This run uses the IHP SG13G2 PDK with a modified .lib file. The gates' delay, capacitance and power values were changed, so the results differ from those of the original IHP SG13G2. The other PDK files (.lef, .gds, wire RC) are unchanged.

<file path="config.mk">
export PLATFORM = ihp-sg13g2
export DESIGN_NAME = bcorrect_queue
export DESIGN_NICKNAME = d
export VERILOG_FILES = /design/src/rtl/bcorrect_queue.sv
export SDC_FILE = /design/constraint.sdc
export NUM_CORES = 1
export LEC_CHECK = 0
export ABC_CLOCK_PERIOD_IN_PS = 1500
export BUFFER_PORTS_ARGS = -buffer_cell sg13g2_buf_2
export CAP_MARGIN = 20
export CORE_MARGIN = 20
export CORE_UTILIZATION = 50
export DETAILED_ROUTE_END_ITERATION = 16
export LIB_FILES = /design/modified/sg13g2_stdcell_typ_1p20V_25C.lib
export PLACE_DENSITY = 0.69
export SLEW_MARGIN = 15
export SYNTH_ARGS = -nofsm -noshare
export SYNTH_HDL_FRONTEND = slang
export SYNTH_SLANG_ARGS = --single-unit
</file>
<file path="constraint.sdc">
create_clock -name clk -period 1.5 [get_ports clk]
set_input_delay 0.15 -clock clk [delete_from_list [all_inputs] [get_ports clk]]
set_output_delay 0.15 -clock clk [all_outputs]
set_load 0.01 [all_outputs]
</file>
<file path="src/rtl/bcorrect_queue.sv">
// Branch-correction FIFO: queues resolution packets and hands them one at a time to the
// backend with a drive/free handshake. Define BCORRECT_QUEUE_STATS_EN for sent/drop counters.
module bcorrect_queue #(
    parameter int DEPTH   = 4,
    parameter int TIMEOUT = 64
) (
    input  logic        clk,
    input  logic        rst,
    input  logic        i_push,
    input  logic        i_flushOnly,
    input  logic [2:0]  i_errPos_3,
    input  logic [2:0]  i_counter_3,
    input  logic [31:0] i_correctPc_32,
    input  logic        i_flush,
    input  logic        i_free_from_back,
    output logic        o_ready,
    output logic        o_drive_to_back,
    output logic [41:0] o_data_42,
    output logic        o_overflow,
    output logic        o_protoErr,
    output logic        o_timeout
`ifdef BCORRECT_QUEUE_STATS_EN
   ,output logic [15:0] o_sentCount_16,
    output logic [7:0]  o_dropCount_8
`endif
);

    localparam int PTR_W = $clog2(DEPTH);
    localparam int CNT_W = PTR_W + 1;
    localparam int WD_W  = $clog2(TIMEOUT + 1);

    localparam logic [PTR_W-1:0] PTR_ONE  = PTR_W'(1);
    localparam logic [CNT_W-1:0] CNT_ZERO = CNT_W'(0);
    localparam logic [CNT_W-1:0] CNT_FULL = CNT_W'(DEPTH);
    localparam logic [WD_W-1:0]  WD_ZERO  = WD_W'(0);
    localparam logic [WD_W-1:0]  WD_ONE   = WD_W'(1);
    localparam logic [WD_W-1:0]  WD_LIMIT = WD_W'(TIMEOUT);

    typedef enum logic [1:0] {
        ST_IDLE = 2'd0,
        ST_SEND = 2'd1,
        ST_WAIT = 2'd2
    } state_t;

    state_t           state_r;
    state_t           state_nx_s;
    logic [41:0]      mem_r [DEPTH];
    logic [PTR_W-1:0] rd_ptr_r;
    logic [PTR_W-1:0] wr_ptr_r;
    logic [CNT_W-1:0] cnt_r;
    logic [WD_W-1:0]  wd_r;
    logic [41:0]      data_r;
    logic             drive_r;
    logic             ovf_r;
    logic             perr_r;
    logic             tmo_r;

    logic [41:0]      pkt_s;
    logic             ready_s;
    logic             push_ok_s;
    logic             drop_s;
    logic             pop_s;
    logic             keep_s;
    logic             perr_set_s;
    logic             tmo_set_s;
    logic [PTR_W-1:0] rd_nx_s;
    logic [PTR_W-1:0] wr_base_s;
    logic [PTR_W-1:0] wr_nx_s;
    logic [CNT_W-1:0] cnt_base_s;
    logic [CNT_W-1:0] cnt_nx_s;
    logic [WD_W-1:0]  wd_nx_s;

    // Queue bookkeeping: accept/drop, pop on free, and flush that may spare the in-flight head
    always_comb begin
        pkt_s      = {i_flushOnly, i_errPos_3, i_counter_3, 3'b000, i_correctPc_32};
        ready_s    = (cnt_r != CNT_FULL);
        push_ok_s  = i_push & ready_s;
        drop_s     = i_push & ~ready_s;
        pop_s      = (state_r == ST_WAIT) & i_free_from_back;
        perr_set_s = i_free_from_back & (state_r != ST_WAIT);
        // The head survives a flush only while it is owned by the backend and not being freed
        keep_s     = (state_r != ST_IDLE) & ~pop_s;
        if (pop_s) begin
            rd_nx_s = rd_ptr_r + PTR_ONE;
        end else begin
            rd_nx_s = rd_ptr_r;
        end
        if (i_flush) begin
            wr_base_s  = rd_nx_s + PTR_W'(keep_s);
            cnt_base_s = CNT_W'(keep_s);
        end else begin
            wr_base_s  = wr_ptr_r;
            cnt_base_s = cnt_r - CNT_W'(pop_s);
        end
        if (push_ok_s) begin
            wr_nx_s = wr_base_s + PTR_ONE;
        end else begin
            wr_nx_s = wr_base_s;
        end
        cnt_nx_s = cnt_base_s + CNT_W'(push_ok_s);
    end

    // Handshake next-state: a flush in IDLE cancels the send it would otherwise start
    always_comb begin
        state_nx_s = state_r;
        case (state_r)
            ST_IDLE: begin
                if ((cnt_r != CNT_ZERO) && !i_flush) begin
                    state_nx_s = ST_SEND;
                end else begin
                    state_nx_s = ST_IDLE;
                end
            end
            ST_SEND: state_nx_s = ST_WAIT;
            ST_WAIT: begin
                if (i_free_from_back) begin
                    state_nx_s = ST_IDLE;
                end else begin
                    state_nx_s = ST_WAIT;
                end
            end
            default: state_nx_s = ST_IDLE;
        endcase
    end

    // Watchdog: saturating count of cycles spent waiting for the free
    always_comb begin
        if ((state_r == ST_WAIT) && !i_free_from_back) begin
            if (wd_r != WD_LIMIT) begin
                wd_nx_s = wd_r + WD_ONE;
            end else begin
                wd_nx_s = wd_r;
            end
        end else begin
            wd_nx_s = WD_ZERO;
        end
        tmo_set_s = (wd_nx_s == WD_LIMIT);
    end

    // FSM state register
    always_ff @(posedge clk) begin
        if (!rst) begin
            state_r <= ST_IDLE;
        end else begin
            state_r <= state_nx_s;
        end
    end

    // Packet storage; contents need no reset because occupancy governs visibility
    always_ff @(posedge clk) begin
        if (rst && push_ok_s) begin
            mem_r[wr_base_s] <= pkt_s;
        end
    end

    // Pointers, occupancy, registered outputs and sticky error flags
    always_ff @(posedge clk) begin
        if (!rst) begin
            rd_ptr_r <= {PTR_W{1'b0}};
            wr_ptr_r <= {PTR_W{1'b0}};
            cnt_r    <= CNT_ZERO;
            wd_r     <= WD_ZERO;
            data_r   <= 42'd0;
            drive_r  <= 1'b0;
            ovf_r    <= 1'b0;
            perr_r   <= 1'b0;
            tmo_r    <= 1'b0;
        end else begin
            rd_ptr_r <= rd_nx_s;
            wr_ptr_r <= wr_nx_s;
            cnt_r    <= cnt_nx_s;
            wd_r     <= wd_nx_s;
            drive_r  <= (state_nx_s == ST_SEND);
            ovf_r    <= ovf_r | drop_s;
            perr_r   <= perr_r | perr_set_s;
            tmo_r    <= tmo_r | tmo_set_s;
            // Latch the head on entry to SEND so it stays stable until the free
            if ((state_r == ST_IDLE) && (state_nx_s == ST_SEND)) begin
                data_r <= mem_r[rd_ptr_r];
            end
        end
    end

    assign o_ready         = ready_s;
    assign o_drive_to_back = drive_r;
    assign o_data_42       = data_r;
    assign o_overflow      = ovf_r;
    assign o_protoErr      = perr_r;
    assign o_timeout       = tmo_r;

`ifdef BCORRECT_QUEUE_STATS_EN
    logic [15:0] sent_cnt_r;
    logic [7:0]  drop_cnt_r;

    // Statistics: wrapping count of accepted frees, saturating count of dropped pushes
    always_ff @(posedge clk) begin
        if (!rst) begin
            sent_cnt_r <= 16'd0;
            drop_cnt_r <= 8'd0;
        end else begin
            if (pop_s) begin
                sent_cnt_r <= sent_cnt_r + 16'd1;
            end
            if (drop_s && (drop_cnt_r != 8'hFF)) begin
                drop_cnt_r <= drop_cnt_r + 8'd1;
            end
        end
    end

    assign o_sentCount_16 = sent_cnt_r;
    assign o_dropCount_8  = drop_cnt_r;
`endif

endmodule

</file>
<file path="ihp-sg13g2_excerpts/config.mk">
# From ihp-sg13g2/config.mk (excerpt)
# The design's config.mk overrides what is set with ?=.
export DONT_USE_CELLS += \
sg13g2_lgcp_1 \
sg13g2_sighold \
sg13g2_slgcp_1 \
sg13g2_dfrbp_2
export CORE_MARGIN ?= 17.5
export PLACE_DENSITY ?= 0.65
export MIN_ROUTING_LAYER    ?= Metal2
export MAX_ROUTING_LAYER    ?= Metal5
</file>
<file path="ihp-sg13g2_excerpts/tech.lef">
# From ihp-sg13g2/lef/sg13g2_tech.lef (excerpt)
LAYER Metal2
  TYPE ROUTING ;
  DIRECTION VERTICAL ;
  PITCH 0.48 ;
  WIDTH 0.20 ;
END Metal2
LAYER Metal3
  TYPE ROUTING ;
  DIRECTION HORIZONTAL ;
  PITCH 0.42 ;
  WIDTH 0.20 ;
END Metal3
LAYER Metal4
  TYPE ROUTING ;
  DIRECTION VERTICAL ;
  PITCH 0.48 ;
  WIDTH 0.20 ;
END Metal4
LAYER Metal5
  TYPE ROUTING ;
  DIRECTION HORIZONTAL ;
  PITCH 0.42 ;
  WIDTH 0.20 ;
END Metal5
# From ihp-sg13g2/lef/sg13g2_stdcell.lef (excerpt)
SITE CoreSite
  CLASS CORE ;
  SIZE 0.48 BY 3.78 ;
END CoreSite
</file>
<file path="ihp-sg13g2_excerpts/setRC.tcl">
# From ihp-sg13g2/setRC.tcl (excerpt)
# kohm/um and pF/um, for estimates until the routed wires are extracted.
set_layer_rc -layer Metal2 -resistance 2.53519E-03 -capacitance 1.69121E-04
set_layer_rc -layer Metal3 -resistance 1.54329E-03 -capacitance 1.82832E-04
set_layer_rc -layer Metal4 -resistance 6.31424E-04 -capacitance 1.66454E-04
set_layer_rc -layer Metal5 -resistance 6.84051E-04 -capacitance 8.57431E-05
set_wire_rc -signal -resistance 2.07259E-03 -capacitance 1.73072E-04
set_wire_rc -clock -resistance 2.48603E-03 -capacitance 1.44812E-04
</file>
<file path="ihp-sg13g2_excerpts/modified/cells.lib">
/* modified .lib: these are not the original PDK's values */
/* An excerpt, not the whole library; the values are the modified ones that the flow read. Cells:
   for some kinds of gate, the type with the most instances after synthesis of run 1. Some cells of
   the worst setup path after synthesis of run 1 are included. Delay tables are given for some arcs
   of that path, cut to the rows and columns near its slews and loads. Of an arc's conditions, only
   those that set its delay on the path are kept. Further tables are examples, with their first few
   index points only. Other cells, attributes and tables are omitted. */
/* /design/modified/sg13g2_stdcell_typ_1p20V_25C.lib (modified) */
library (sg13g2_stdcell_typ_1p20V_25C) {
  delay_model : table_lookup;
  capacitive_load_unit (1,pf);
  leakage_power_unit : "1pW";
  time_unit : "1ns";
  voltage_unit : "1V";
  input_threshold_pct_fall : 50;
  input_threshold_pct_rise : 50;
  nom_voltage : 1.2;
  output_threshold_pct_fall : 50;
  output_threshold_pct_rise : 50;
  slew_lower_threshold_pct_fall : 20;
  slew_lower_threshold_pct_rise : 20;
  slew_upper_threshold_pct_fall : 80;
  slew_upper_threshold_pct_rise : 80;
  power_lut_template (POWER_7x7ds1) {
    variable_1 : input_transition_time;
    variable_2 : total_output_net_capacitance;
  }
  lu_table_template (TIMING_DELAY_7x7ds1) {
    variable_1 : input_net_transition;
    variable_2 : total_output_net_capacitance;
  }
  power_lut_template (passive_POWER_7x1ds1) {
    variable_1 : input_transition_time;
  }
  cell (sg13g2_a21oi_1) {
    area : 9.072;
    cell_leakage_power : 154.544;
    pin (Y) {
      direction : "output";
      function : "!((A1*A2)+B1)";
      timing () {
        related_pin : "A1";
        timing_sense : negative_unate;
        timing_type : combinational;
        cell_rise (TIMING_DELAY_7x7ds1) {
          index_1 ("0.0186, 0.0966, 0.174");
          index_2 ("0.001, 0.0234, 0.039");
          values ( \
            "0.0450338, 0.171555, 0.257987", \
            "0.0697419, 0.202716, 0.289554", \
            "0.0832671, 0.228914, 0.316858" \
          );
        }
      }
      internal_power () {
        related_pin : "B1";
        rise_power (POWER_7x7ds1) {
          index_1 ("0.0186, 0.0966");
          index_2 ("0.001, 0.0234");
          values ( \
            "0.00260164, 0.00312072", \
            "0.00253268, 0.00283201" \
          );
        }
      }
    }
    pin (A1) {
      direction : "input";
      capacitance : 0.00259197;
    }
    pin (A2) {
      direction : "input";
      capacitance : 0.00262256;
    }
    pin (B1) {
      direction : "input";
      capacitance : 0.00247533;
    }
  }
  cell (sg13g2_and3_1) {
    area : 12.7008;
    pin (X) {
      direction : "output";
      function : "(A*B*C)";
      timing () {
        related_pin : "C";
        timing_sense : positive_unate;
        timing_type : combinational;
        cell_fall (TIMING_DELAY_7x7ds1) {
          index_1 ("0.0186, 0.0966");
          index_2 ("0.001, 0.0234");
          values ( \
            "0.0559911, 0.103524", \
            "0.0871544, 0.13527" \
          );
        }
      }
    }
    pin (A) {
      direction : "input";
      capacitance : 0.00240893;
    }
    pin (B) {
      direction : "input";
      capacitance : 0.00238869;
    }
    pin (C) {
      direction : "input";
      capacitance : 0.00239636;
    }
  }
  cell (sg13g2_and4_1) {
    area : 14.5152;
    cell_leakage_power : 244.573;
    pin (X) {
      direction : "output";
      function : "(A*B*C*D)";
    }
    pin (A) {
      direction : "input";
      capacitance : 0.00225128;
    }
    pin (B) {
      direction : "input";
      capacitance : 0.002371;
    }
    pin (C) {
      direction : "input";
      capacitance : 0.00236663;
    }
    pin (D) {
      direction : "input";
      capacitance : 0.00237419;
    }
  }
  cell (sg13g2_buf_1) {
    area : 7.2576;
    cell_leakage_power : 162.166;
    pin (X) {
      direction : "output";
      function : "A";
    }
    pin (A) {
      direction : "input";
      capacitance : 0.00196915;
    }
  }
  cell (sg13g2_buf_8) {
    area : 23.5872;
    pin (X) {
      direction : "output";
      function : "A";
      timing () {
        related_pin : "A";
        timing_sense : positive_unate;
        timing_type : combinational;
        cell_fall (TIMING_DELAY_7x7ds1) {
          index_1 ("0.0186, 0.0966");
          index_2 ("0.001, 0.1872, 0.312");
          values ( \
            "0.051063, 0.104153, 0.133085", \
            "0.0811604, 0.13523, 0.16421" \
          );
        }
      }
    }
    pin (A) {
      direction : "input";
      capacitance : 0.00745223;
    }
  }
  cell (sg13g2_dfrbpq_1) {
    area : 48.9888;
    cell_leakage_power : 653.46;
    pin (Q) {
      direction : "output";
      function : "IQ";
      timing () {
        related_pin : "CLK";
        timing_sense : non_unate;
        timing_type : rising_edge;
        cell_fall (TIMING_DELAY_7x7ds1) {
          index_1 ("0.0186, 0.0966");
          index_2 ("0.001, 0.0234, 0.039");
          values ( \
            "0.172799, 0.234212, 0.272979", \
            "0.214921, 0.276475, 0.315395" \
          );
        }
      }
    }
    pin (CLK) {
      direction : "input";
      capacitance : 0.00224344;
      internal_power () {
        rise_power (passive_POWER_7x1ds1) {
          index_1 ("0.0186, 0.0966, 0.174");
          values ( \
            "0.0127038, 0.0122596, 0.0122899" \
          );
        }
      }
    }
    pin (D) {
      direction : "input";
      capacitance : 0.00114989;
    }
    pin (RESET_B) {
      direction : "input";
      capacitance : 0.00412019;
    }
    ff (IQ,IQN) {
      clear : "RESET_B'";
      clocked_on : "CLK";
      next_state : "D";
    }
  }
  cell (sg13g2_inv_1) {
    area : 5.4432;
    cell_leakage_power : 51.0326;
    pin (Y) {
      direction : "output";
      function : "!(A)";
      timing () {
        related_pin : "A";
        timing_sense : negative_unate;
        timing_type : combinational;
        cell_rise (TIMING_DELAY_7x7ds1) {
          index_1 ("0.0186, 0.0966, 0.174");
          index_2 ("0.001, 0.0234");
          values ( \
            "0.0215929, 0.0891417", \
            "0.0418251, 0.133748", \
            "0.0519323, 0.169082" \
          );
        }
      }
    }
    pin (A) {
      direction : "input";
      capacitance : 0.00260938;
    }
  }
  cell (sg13g2_mux2_1) {
    area : 18.144;
    cell_leakage_power : 268.51;
    pin (X) {
      direction : "output";
      function : "(!S*A0)+(S*A1)";
      timing () {
        related_pin : "S";
        timing_sense : negative_unate;
        timing_type : combinational;
        when : "(A0 * !A1)";
        cell_fall (TIMING_DELAY_7x7ds1) {
          index_1 ("0.0186, 0.0966");
          index_2 ("0.001, 0.0234, 0.039");
          values ( \
            "0.166328, 0.245621, 0.288973", \
            "0.20639, 0.285596, 0.329095" \
          );
        }
      }
      internal_power () {
        related_pin : "S";
        rise_power (POWER_7x7ds1) {
          index_1 ("0.0186, 0.0966, 0.174");
          index_2 ("0.001, 0.0234, 0.039");
          values ( \
            "0.0130705, 0.0136186, 0.0136582", \
            "0.012939, 0.0134593, 0.0135434", \
            "0.0128941, 0.0133124, 0.0134011" \
          );
        }
      }
    }
    pin (A0) {
      direction : "input";
      capacitance : 0.00214102;
    }
    pin (A1) {
      direction : "input";
      capacitance : 0.00222115;
    }
    pin (S) {
      direction : "input";
      capacitance : 0.00388874;
    }
  }
  cell (sg13g2_nand2_1) {
    area : 7.2576;
    cell_leakage_power : 122.681;
    pin (Y) {
      direction : "output";
      function : "!(A*B)";
      timing () {
        related_pin : "A";
        timing_sense : negative_unate;
        timing_type : combinational;
        cell_rise (TIMING_DELAY_7x7ds1) {
          index_1 ("0.0186, 0.0966, 0.174");
          index_2 ("0.001, 0.0234, 0.039");
          values ( \
            "0.0197647, 0.0755685, 0.113184", \
            "0.0380239, 0.112676, 0.151633", \
            "0.047136, 0.142078, 0.185688" \
          );
        }
      }
    }
    pin (A) {
      direction : "input";
      capacitance : 0.00225103;
    }
    pin (B) {
      direction : "input";
      capacitance : 0.00232293;
    }
  }
  cell (sg13g2_nor2_1) {
    area : 7.2576;
    cell_leakage_power : 134.336;
    pin (Y) {
      direction : "output";
      function : "!(A+B)";
    }
    pin (A) {
      direction : "input";
      capacitance : 0.00228051;
    }
    pin (B) {
      direction : "input";
      capacitance : 0.00218929;
    }
  }
  cell (sg13g2_nor3_2) {
    area : 16.3296;
    pin (Y) {
      direction : "output";
      function : "!(A+B+C)";
      timing () {
        related_pin : "B";
        timing_sense : negative_unate;
        timing_type : combinational;
        cell_rise (TIMING_DELAY_7x7ds1) {
          index_1 ("0.0186, 0.0966");
          index_2 ("0.001, 0.0468");
          values ( \
            "0.0711673, 0.296335", \
            "0.098168, 0.328337" \
          );
        }
      }
    }
    pin (A) {
      direction : "input";
      capacitance : 0.00431977;
    }
    pin (B) {
      direction : "input";
      capacitance : 0.00431385;
    }
    pin (C) {
      direction : "input";
      capacitance : 0.00417889;
    }
  }
  cell (sg13g2_o21ai_1) {
    area : 9.072;
    cell_leakage_power : 154.501;
    pin (Y) {
      direction : "output";
      function : "!((A1+A2)*B1)";
      timing () {
        related_pin : "A1";
        timing_sense : negative_unate;
        timing_type : combinational;
        cell_rise (TIMING_DELAY_7x7ds1) {
          index_1 ("0.0186, 0.0966");
          index_2 ("0.001, 0.0234, 0.039");
          values ( \
            "0.0608258, 0.203501, 0.301195", \
            "0.086767, 0.232989, 0.330942" \
          );
        }
      }
    }
    pin (A1) {
      direction : "input";
      capacitance : 0.0034727;
    }
    pin (A2) {
      direction : "input";
      capacitance : 0.00344082;
    }
    pin (B1) {
      direction : "input";
      capacitance : 0.00330592;
    }
  }
  cell (sg13g2_or2_1) {
    area : 9.072;
    cell_leakage_power : 178.087;
    pin (X) {
      direction : "output";
      function : "(A+B)";
    }
    pin (A) {
      direction : "input";
      capacitance : 0.00227125;
    }
    pin (B) {
      direction : "input";
      capacitance : 0.00211335;
    }
  }
  cell (sg13g2_or3_1) {
    area : 12.7008;
    pin (X) {
      direction : "output";
      function : "(A+B+C)";
      timing () {
        related_pin : "C";
        timing_sense : positive_unate;
        timing_type : combinational;
        cell_fall (TIMING_DELAY_7x7ds1) {
          index_1 ("0.0186, 0.0966, 0.174");
          index_2 ("0.001, 0.0234");
          values ( \
            "0.116019, 0.192981", \
            "0.145544, 0.223176", \
            "0.169296, 0.248274" \
          );
        }
      }
    }
    pin (A) {
      direction : "input";
      capacitance : 0.00238669;
    }
    pin (B) {
      direction : "input";
      capacitance : 0.00232542;
    }
    pin (C) {
      direction : "input";
      capacitance : 0.00221083;
    }
  }
  cell (sg13g2_tiehi) {
    area : 7.2576;
    cell_leakage_power : 58.0661;
    pin (L_HI) {
      direction : "output";
      function : "1";
    }
  }
  cell (sg13g2_xnor2_1) {
    area : 14.5152;
    cell_leakage_power : 155.814;
    pin (Y) {
      direction : "output";
      function : "!(A^B)";
      timing () {
        related_pin : "A";
        timing_sense : non_unate;
        timing_type : combinational;
        cell_rise (TIMING_DELAY_7x7ds1) {
          index_1 ("0.0186, 0.0966, 0.174");
          index_2 ("0.001, 0.0234, 0.039");
          values ( \
            "0.0473246, 0.162181, 0.240422", \
            "0.0712859, 0.190167, 0.268725", \
            "0.0861711, 0.214339, 0.293575" \
          );
        }
      }
    }
    pin (A) {
      direction : "input";
      capacitance : 0.00421634;
    }
    pin (B) {
      direction : "input";
      capacitance : 0.00381623;
    }
  }
}
</file>
# results with the modified .lib
The excerpt's cells in the synthesized netlist of run 1
Cells by type
  dfrbpq_1: number 214, total area 10483.6 um2
  mux2_1: number 157, total area 2848.6 um2
  a21oi_1: number 47, total area 426.4 um2
  nand2_1: number 47, total area 341.1 um2
  buf_1: number 31, total area 225.0 um2
  nor2_1: number 17, total area 123.4 um2
  buf_8: number 11, total area 259.5 um2
  inv_1: number 7, total area 38.1 um2
  xnor2_1: number 6, total area 87.1 um2
  o21ai_1: number 5, total area 45.4 um2
  or2_1: number 5, total area 45.4 um2
  nor3_2: number 2, total area 32.7 um2
  and4_1: number 2, total area 29.0 um2
  and3_1: number 1, total area 12.7 um2
  or3_1: number 1, total area 12.7 um2
  tiehi: number 1, total area 7.3 um2
  other types (20): number 140, total area 2601.8 um2
  all cells: number 694, total area 17619.6 um2

Slew, load and delay along the worst setup path after synthesis of run 1
OpenSTA, ideal clock, no wires.
Start of the path
  kind: register to register
  launch clock arrival: 0.0000 ns
Arc by arc
  dfrbpq_1: pins CLK->Q, transitions rise->fall, input slew 0.0000 ns, load capacitance 0.0173 pF, arc delay 0.2075 ns
  buf_8: pins A->X, transitions fall->fall, input slew 0.0686 ns, load capacitance 0.0203 pF, arc delay 0.0759 ns
  or3_1: pins C->X, transitions fall->fall, input slew 0.0202 ns, load capacitance 0.0023 pF, arc delay 0.1212 ns
  and3_1: pins C->X, transitions fall->fall, input slew 0.0334 ns, load capacitance 0.0053 pF, arc delay 0.0711 ns
  or2_1: pins B->X, transitions fall->fall, input slew 0.0239 ns, load capacitance 0.0031 pF, arc delay 0.0970 ns
  buf_4: pins A->X, transitions fall->fall, input slew 0.0292 ns, load capacitance 0.0174 pF, arc delay 0.0639 ns
  nor3_2: pins B->Y, transitions fall->rise, input slew 0.0232 ns, load capacitance 0.0227 pF, arc delay 0.1797 ns
  buf_8: pins A->X, transitions rise->rise, input slew 0.1955 ns, load capacitance 0.0504 pF, arc delay 0.1162 ns
  buf_16: pins A->X, transitions rise->rise, input slew 0.0368 ns, load capacitance 0.0392 pF, arc delay 0.0586 ns
  mux2_1: pins S->X, transitions rise->fall, input slew 0.0199 ns, load capacitance 0.0012 pF, arc delay 0.1675 ns
At the end point
  arrival time: 1.1589 ns
  data required time: 1.3617 ns
  path slack: 0.2028 ns

# results with the modified .lib
==> flow_summary.yaml, run 1 <==
floorplan:
  dieWidth_um: 227.7
  die_area_mm2: 0.05186
  die_h_um: 227.7
  io_pins: 91
  start_util: 0.5187
  num_rows: 48
  n_tap_cell: 0
  design.core.area_mm2: 0.03397
synth:
  synth-seq-cells: 214
  yosysTopAreaCell: "dfrbpq_1"
  synthCells: 694
  synth_top_area_share: 0.5950
  postSynthAreaPerCell_um2: 25.39
  yosys-top-cells-area: "dfrbpq_1 (59%), mux2_1 (16%), mux4_1 (8.4%), a21oi_1 (2.4%), nand2b_1 (2.3%)"
  yosysSeqAreaShare: 0.5950
  yosys_warnings: 1
  ys_types: 36
  synthesis.area_mm2: 0.01762
finish:
  drive_above_1_share: 0.1405
  fin_nets: 1090
  fin_util: 0.6246
  fin_cells: 1046
  syn_to_final_growth_pct: 20.40
  diodes: 0
  final_cell_mix: "dfrbpq_1 (214), tiehi (214), mux2_1 (157), buf_2 (106), buf_1 (54)"
  fillers: 1586
routing:
  drtAntennaViolNets: 0
  wire_per_inst_um: 26.60
  metal4_length_um: 240
  wl_metal2_um: 14310
  top_layer: "Metal5"
  vias: 5740
  wl_metal3_um: 13250
  vias_per_cell: 5.488
  routed_wl_um: 27830
  dr.pass1.iters: 4
  drt_iter0_markers: 260
  drc: 0
global_route:
  grt_pass1_wl_um: 43350
  grt_pass1_vias: 6449
  grt_antenna_before_repair: 0
  grt_max_degree: 9
  overflow: 0
  grt.total_usage: 0.07156
clock_tree:
  clk_latency_ns: 0.22
  clk_pin_slew_ns: 0.02
  cts_tree: "done"
  cts-root-buf: "buf_8"
  cts_buffers: 32
  clk_path_buf_depth: 3
  cts_sinks: 214
  cts_hold_buf: 0
  ctsResizeCount: 0
  h-tree-depth: 2
  post-cts-setup-buffers: 0
power_and_ir_drop:
  powerDensity_mw_per_mm2: 841.8
  netSwitchingFraction: 0.1215
  p_comb_frac: 0.093
  p_leak_nw: 1018
  p_int_mw: 15.69
  p_switching_mw: 2.169
  ir_drop_uv: 6691
  power_frac_clock: 0.297
  seqPwrFrac: 0.610
hold_path:
  worstHoldEndpoint: "o_drive_to_back"
  hold_start: "rst"
  hp-class: "primary input to register"
  whs_path_depth: 2
place:
  gp_congestion: 0.4990
  place_inst: 1012
  io_buffers: 87
  hpwl_um: 21060
setup_path:
  r2r-end: "mem_r[2][22]"
  crit_path_cell_trace: "or3_1 > and3_1 > or2_1 > nor3_2 > buf_2 > buf_1 > mux2_1"
  cp.required_ns: 1.58
  r2r_slack_ns: 0.11
  r2r_cells: 7
  slowest_delay_ns: 0.22
  reg2reg_from: "rd_ptr_r[0]"
  critPathLaunch: "rd_ptr_r[0]"
  arrival_ns: 1.47
  cp_top_family: "simple AND/OR/NAND/NOR gates"
  crit_fanout: 7
  worstSetupPathType: "register to register"
  setup.worst_path.start_class: "register"
  cpMaxStageDelayCell: "dfrbpq_1"
  endpoint_kind: "register"
  critPathBufInv: 2
run_status:
  status: "finished, final reports clean"
sta:
  setup_viol: 0
  fin_skew_ns: 0.004786
  drv_fanout: 0
  fin_crit_sh: 0.9243
  drv_slew: 0
  setup-tns-final_ns: 0
  period_needed_ns: 1.386
  worst_pin_slew_ns: 0.2931
  finalHoldViolCount: 0
  rsz0062_at_grt: "no"
  relSlewSlack: 0.8831
  max_clock_freq_mhz: 721.3
flow_run:
  max_cap_viol_count: 0
synth_stat cells (all sizes together):
| master | n |
|---|---|
| inv | 7 |
| mux4 | 39 |
| xor2 | 5 |
| mux2 | 157 |
| buf | 57 |
| xnor2 | 6 |
| a21oi | 48 |
| nand2 | 48 |
| dfrbpq | 214 |
| nand2b | 44 |
| nand4 | 2 |
| nand3 | 6 |
| or4 | 1 |
| a21o | 3 |
| and4 | 2 |
| nor4 | 3 |
| a221oi | 4 |
| nor3 | 7 |
| o21ai | 5 |
| or2 | 5 |
| and2 | 2 |
| nand3b | 2 |
| tiehi | 1 |
| or3 | 1 |
| and3 | 1 |
| nor2 | 18 |
| tielo | 1 |
| nor2b | 5 |
cell type report:
cell class,count,area (µm²),area share
Tie cell,217,1575,0.07424
Clock inverter,1,7.258,0.0003421
Multi-Input combinational cell,414,6369,0.3002
Timing Repair Buffer,160,1354,0.06380
Inverter,7,38.10,0.001796
Clock buffer,33,1388,0.06543
Sequential cell,214,10480,0.4942
metal layers:
| layer | vias up | global-route usage |
|---|---|---|
| Metal4 | 5 | 0 |
| Metal3 | 51 | 0.1237 |
| Metal1 | 3154 | - |
| Metal2 | 2530 | 0.1668 |
| Metal5 | - | 0 |
kinds of logic after synthesis:
kind of cell | synth area share
AO/OA/AOI/OAI | 0.03306
AND/OR/NAND/NOR | 0.07239
flip-flops | 0.5950
XOR/XNOR | 0.009062
buffers and inverters | 0.04366
other | 0.0008238
multiplexers | 0.2460
worst max path at each step:
stage | endpoint | depth (start not counted)
floorplan | mem_r[2][28] | 9
global placement | o_data_42[22] | 8
detailed placement | o_data_42[9] | 8
CTS | o_data_42[9] | 8
global route | mem_r[2][21] | 7
finish | mem_r[2][22] | 7
power groups by stage:
stage | sequential [mW] | combinational, mW | clock, mW
2_1_floorplan | 10.8 | 1.36 | 0
3_3_place_gp | 10.9 | 1.62 | 0
3_5_place_dp | 11.0 | 1.65 | 0
4_1_cts | 10.9 | 1.67 | 5.38
5_1_grt | 11.0 | 1.80 | 5.57
6_report | 10.9 | 1.66 | 5.31
registers in the layout, indices dropped and copies added, names as in the netlist:
signal           cells
o_timeout            1
rd_ptr_r             2
mem_r              156
cnt_r                3
o_overflow           1
state_r              1
o_data_42           39
o_protoErr           1
wd_r                 7
o_drive_to_back      1
wr_ptr_r             2
stage by stage:
step	hold slack, ns	power [mW]	area (µm²)	setup slack (ns)
floorplan	0.2620	12.18	19180	0.2028
global placement	0.2922	12.56	19800	0.1271
detailed placement	0.2985	12.61	19800	0.07856
CTS	0.08201	17.95	21200	0.06906
global route	0.08296	18.35	21210	0.02879
finish	0.09545	17.86	21210	0.1135
No activity file was read; power rests on OpenSTA's default activity.
==> run 2: changes to the inputs <==
--- a/config.mk
+++ b/config.mk
@@ -11,6 +11,7 @@
 export CORE_MARGIN = 20
 export CORE_UTILIZATION = 50
 export DETAILED_ROUTE_END_ITERATION = 16
+export HOLD_SLACK_MARGIN = 0.06
 export LIB_FILES = /design/modified/sg13g2_stdcell_typ_1p20V_25C.lib
 export PLACE_DENSITY = 0.69
 export SLEW_MARGIN = 15
==> constraint.sdc (replaced) <==
create_clock -name clk -period 1.5 [get_ports clk]
set_input_delay 0.075 -clock clk [delete_from_list [all_inputs] [get_ports clk]]
set_output_delay 0.075 -clock clk [all_outputs]
set_load 0.01 [all_outputs]
# results with the modified .lib
==> flow_summary.yaml, run 2 (synthesized netlist as in run 1, its figures left out) <==
hold_path:
  hp-class: "primary input to register"
  whs_path_depth: 2
sta:
  drv_fanout: 0
  finalHoldViolCount: 0
  fin_crit_sh: 0.9336
  worst_pin_slew_ns: 0.2947
  setup-tns-final_ns: 0
  rsz0062_at_grt: "no"
  relSlewSlack: 0.8825
  max_clock_freq_mhz: 714.1
  setup_viol: 0
  drv_slew: 0
  fin_skew_ns: 0.006756
  period_needed_ns: 1.400
flow_run:
  max_cap_viol_count: 0
clock_tree:
  clk_path_buf_depth: 3
  cts-root-buf: "buf_8"
  clk_latency_ns: 0.22
  cts_tree: "done"
  h-tree-depth: 2
  clk_pin_slew_ns: 0.02
  cts_buffers: 32
  cts_sinks: 214
power_and_ir_drop:
  finalPower_mw: 17.85
  p_leak_nw: 1003
  powerDensity_mw_per_mm2: 835.6
  ir_drop_uv: 7913
routing:
  routed_wl_um: 28000
  vias: 5730
  vias_per_cell: 5.426
  wire_per_inst_um: 26.51
  drc: 0
  dr.pass1.iters: 4
  drt_iter0_markers: 193
  drtAntennaViolNets: 0
finish:
  diodes: 0
  syn_to_final_growth_pct: 21.25
  largest_reg_flops: 156
  fin_util: 0.6290
  largest-register: "mem_r"
  fin_area_mm2: 0.02136
  drive_above_1_share: 0.1326
  fin_nets: 1100
  final_cell_mix: "dfrbpq_1 (214), tiehi (214), mux2_1 (157), buf_2 (100), buf_1 (59)"
global_route:
  overflow: 0
  grt_pass1_vias: 6482
  grt_antenna_before_repair: 0
  grt_pass1_wl_um: 43700
  grt.total_usage: 0.07169
  grt_max_degree: 9
floorplan:
  start_util: 0.5187
  dieWidth_um: 227.7
  design.core.area_mm2: 0.03397
  n_tap_cell: 0
  die_h_um: 227.7
  io_pins: 91
  die_area_mm2: 0.05186
  num_rows: 48
setup_path:
  cp.required_ns: 1.58
  r2r_cells: 7
  worstSetupPathType: "register to register"
  endpoint_kind: "register"
  setup.worst_path.start_class: "register"
  arrival_ns: 1.48
  crit_fanout: 8
place:
  io_buffers: 87
  post_dp_cell_area_mm2: 0.01977
  hpwl_um: 21030
  gp_congestion: 0.5019
run_status:
  status: "finished, final reports clean"
## run 2: cell types whose count changed in the layout (fill, tap and decap cells not counted)
cell | previous run | this run
dlygate4sd3_1 | 0 | 11
nor4_1 | 2 | 3
buf_1 | 54 | 59
buf_2 | 106 | 100
nor4_2 | 1 | 0
## run 2: per-layer routing
layer / vias up / routed length [µm] / GRT usage
Metal1: 3184 / - / -
Metal2: 2518 / 14100 / 0.1615
Metal3: 28 / 13650 / 0.1283
Metal4: 0 / 245 / 0
Metal5: - / 0 / 0
## run 2: area by class of cell
type                       count  area (µm²)
inverter                       7       38.10
fill                        1609       12600
multi-input combinational    414        6358
tie                          217        1575
timing repair buffer         170        1515
clock buffer                  33        1388
clock inverter                 1       7.258
sequential                   214       10480
## run 2: what timing repair did
action	in CTS	in global routing
resized for setup	0	1
endpoints found under the setup margin	0	30
hold endpoints to repair	15	2
hold buffers	9	2
setup buffers	0	2
## run 2: critical path, stage by stage, from the launching register on
cell and delay (ns):
dfrbpq_1 0.21, or3_1 0.15, and3_1 0.07, or2_1 0.16
nor3_2 0.14, buf_2 0.14, buf_1 0.15, mux2_1 0.23
## run 2: path summary, 6_finish.rpt
| path | startpoint | to | slack (ns) |
|---|---|---|---|
| setup / recovery | state_r[1] | mem_r[2][17] | 0.1 |
| hold / removal | i_flushOnly | mem_r[0][38] | 0.08 |
| setup reg to reg | state_r[1] | mem_r[2][17] | 0.1 |
| hold reg to reg | o_overflow | o_overflow | 0.30 |
## run 2: power by group
group | internal (mW) | switching [mW]
logic | 1.23 | 0.434
clock network | 3.89 | 1.40
registers | 10.6 | 0.317
## run 2: through the flow
step | std cells | setup WS, ns | hold WS (ns)
2_1_floorplan | 909 | 0.2028 | 0.1870
3_3_place_gp | 1009 | 0.07822 | 0.2654
3_5_place_dp | 1009 | 0.03902 | 0.2733
4_1_cts | 1052 | 0.01935 | 0.06034
5_1_grt | 1056 | 0.007525 | 0.06153
6_report | 1056 | 0.09965 | 0.07839
==> run 3: changes to the inputs <==
--- a/config.mk
+++ b/config.mk
@@ -5,10 +5,9 @@
 export SDC_FILE = /design/constraint.sdc
 export NUM_CORES = 1
 export LEC_CHECK = 0
-export ABC_CLOCK_PERIOD_IN_PS = 1500
+export ABC_CLOCK_PERIOD_IN_PS = 1600
 export BUFFER_PORTS_ARGS = -buffer_cell sg13g2_buf_2
 export CAP_MARGIN = 20
-export CORE_MARGIN = 20
 export CORE_UTILIZATION = 50
 export DETAILED_ROUTE_END_ITERATION = 16
 export HOLD_SLACK_MARGIN = 0.06
==> constraint.sdc (replaced) <==
create_clock -name clk -period 1.6 [get_ports clk]
set_input_delay 0.08 -clock clk [delete_from_list [all_inputs] [get_ports clk]]
set_output_delay 0.08 -clock clk [all_outputs]
set_load 0.01 [all_outputs]
# results with the modified .lib
==> flow_summary.yaml, run 3 (synthesized netlist as in run 1, its figures left out) <==
floorplan:
  n_tap_cell: 0
  dieWidth_um: 222.7
  io_pins: 91
  design.core.area_mm2: 0.03467
  num_rows: 49
  die_area_mm2: 0.04960
  die_h_um: 222.7
  start_util: 0.5082
power_and_ir_drop:
  ir_drop_uv: 19850
  power_frac_clock: 0.297
  p_int_mw: 14.71
  powerDensity_mw_per_mm2: 787.3
  netSwitchingFraction: 0.1217
  p_switching_mw: 2.039
  seqPwrFrac: 0.609
  finalPower_mw: 16.75
  p_leak_nw: 1054
  p_comb_frac: 0.094
clock_tree:
  cts_buffers: 32
  cts-root-buf: "buf_8"
  clk_latency_ns: 0.22
  clk_pin_slew_ns: 0.02
  h-tree-depth: 2
  cts_sinks: 214
  clk_path_buf_depth: 3
  cts_tree: "done"
place:
  place_ws_ns: 0.1617
  io_buffers: 87
  gp_congestion: 0.4760
  hpwl_um: 21050
  post_dp_cell_area_mm2: 0.01977
finish:
  largest_reg_flops: 156
  fin_util: 0.6138
  largest-register: "mem_r"
  fin_area_mm2: 0.02128
  syn_to_final_growth_pct: 20.78
  diodes: 0
  fin_nets: 1095
  final_cell_mix: "dfrbpq_1 (214), tiehi (214), mux2_1 (157), buf_2 (94), buf_1 (64)"
  drive_above_1_share: 0.1275
global_route:
  grt_antenna_before_repair: 0
  grt_pass1_vias: 6484
  overflow: 0
  grt_max_degree: 9
  grt_pass1_wl_um: 43730
  grt.total_usage: 0.07575
sta:
  relSlewSlack: 0.8670
  worst_pin_slew_ns: 0.3335
  drv_slew: 0
  fin_skew_ns: 0.002968
  max_clock_freq_mhz: 692.1
  period_needed_ns: 1.445
  finalHoldViolCount: 0
  finalWorstSetupSlack_ns: 0.1552
  rsz0062_at_grt: "no"
  setup_viol: 0
  fin_crit_sh: 0.9030
  setup-tns-final_ns: 0
  drv_fanout: 0
routing:
  drtAntennaViolNets: 0
  dr.pass1.iters: 4
  drt_iter0_markers: 256
  routed_wl_um: 27990
  vias_per_cell: 5.466
  vias: 5745
  drc: 0
  wire_per_inst_um: 26.64
flow_run:
  max_cap_viol_count: 0
hold_path:
  hp-class: "primary input to register"
  whs_path_depth: 2
setup_path:
  crit_fanout: 8
  setup.worst_path.start_class: "register"
  endpoint_kind: "register"
  cp.required_ns: 1.68
  arrival_ns: 1.53
  worstSetupPathType: "register to register"
  r2r_cells: 6
run_status:
  status: "finished, final reports clean"
[run 3: area by class of cell]
cell class / instances / area (µm²)
Fill cell: 1650 / 13390
Tie cell: 217 / 1575
Timing Repair Buffer: 165 / 1432
Clock buffer: 33 / 1388
Multi-Input combinational cell: 414 / 6358
Sequential cell: 214 / 10480
Inverter: 7 / 38.10
Clock inverter: 1 / 7.258
[run 3: routing by layer]
| metal | routed length [µm] | part of all wire | GRT usage | up-vias |
|---|---|---|---|---|
| Metal1 | - | - | - | 3170 |
| Metal2 | 14980 | 0.54 | 0.1788 | 2545 |
| Metal3 | 12910 | 0.46 | 0.1288 | 30 |
| Metal4 | 107 | 0.0038 | 0 | 0 |
| Metal5 | 0 | 0 | 0 | - |
[run 3: critical path, cell delays in order (launching register included)]
cell	delay [ns]
dfrbpq_1	0.21
o21ai_1	0.13
and3_1	0.14
or2_1	0.14
and4_1	0.24
buf_1	0.20
mux2_1	0.25
[run 3: power by group through the flow]
| stage | Combinational (mW) | Clock (mW) | Sequential, mW |
|---|---|---|---|
| final | 1.58 | 4.97 | 10.2 |
| after detailed placement | 1.55 | 0 | 10.3 |
| after global placement | 1.53 | 0 | 10.3 |
| after CTS | 1.57 | 5.03 | 10.2 |
| after global routing | 1.70 | 5.22 | 10.3 |
| after floorplan | 1.27 | 0 | 10.1 |
[run 3: worst paths after layout]
kind	startpoint	endpoint	slack, ns
worst max register to register	state_r[1]	mem_r[1][2]	0.16
worst min-delay path	i_correctPc_32[22]	mem_r[1][22]	0.08
worst max-delay path	state_r[1]	mem_r[1][2]	0.16
worst min register to register	o_protoErr	o_protoErr	0.31
[run 3: what timing repair did]
| item | CTS | global route |
|---|---|---|
| hold buffers | 2 | 5 |
| setup buffers | 0 | 0 |
| setup endpoints to repair | 0 | 1 |
| gates resized for setup | 0 | 1 |
| hold endpoints to repair | 2 | 7 |
[run 3: stage by stage]
| stage | cells | hold slack [ns] |
|---|---|---|
| after global placement | 1010 | 0.2676 |
| after detailed placement | 1010 | 0.2779 |
| after floorplan | 909 | 0.1920 |
| after CTS | 1046 | 0.06048 |
| after global routing | 1051 | 0.06075 |
| final | 1051 | 0.07871 |
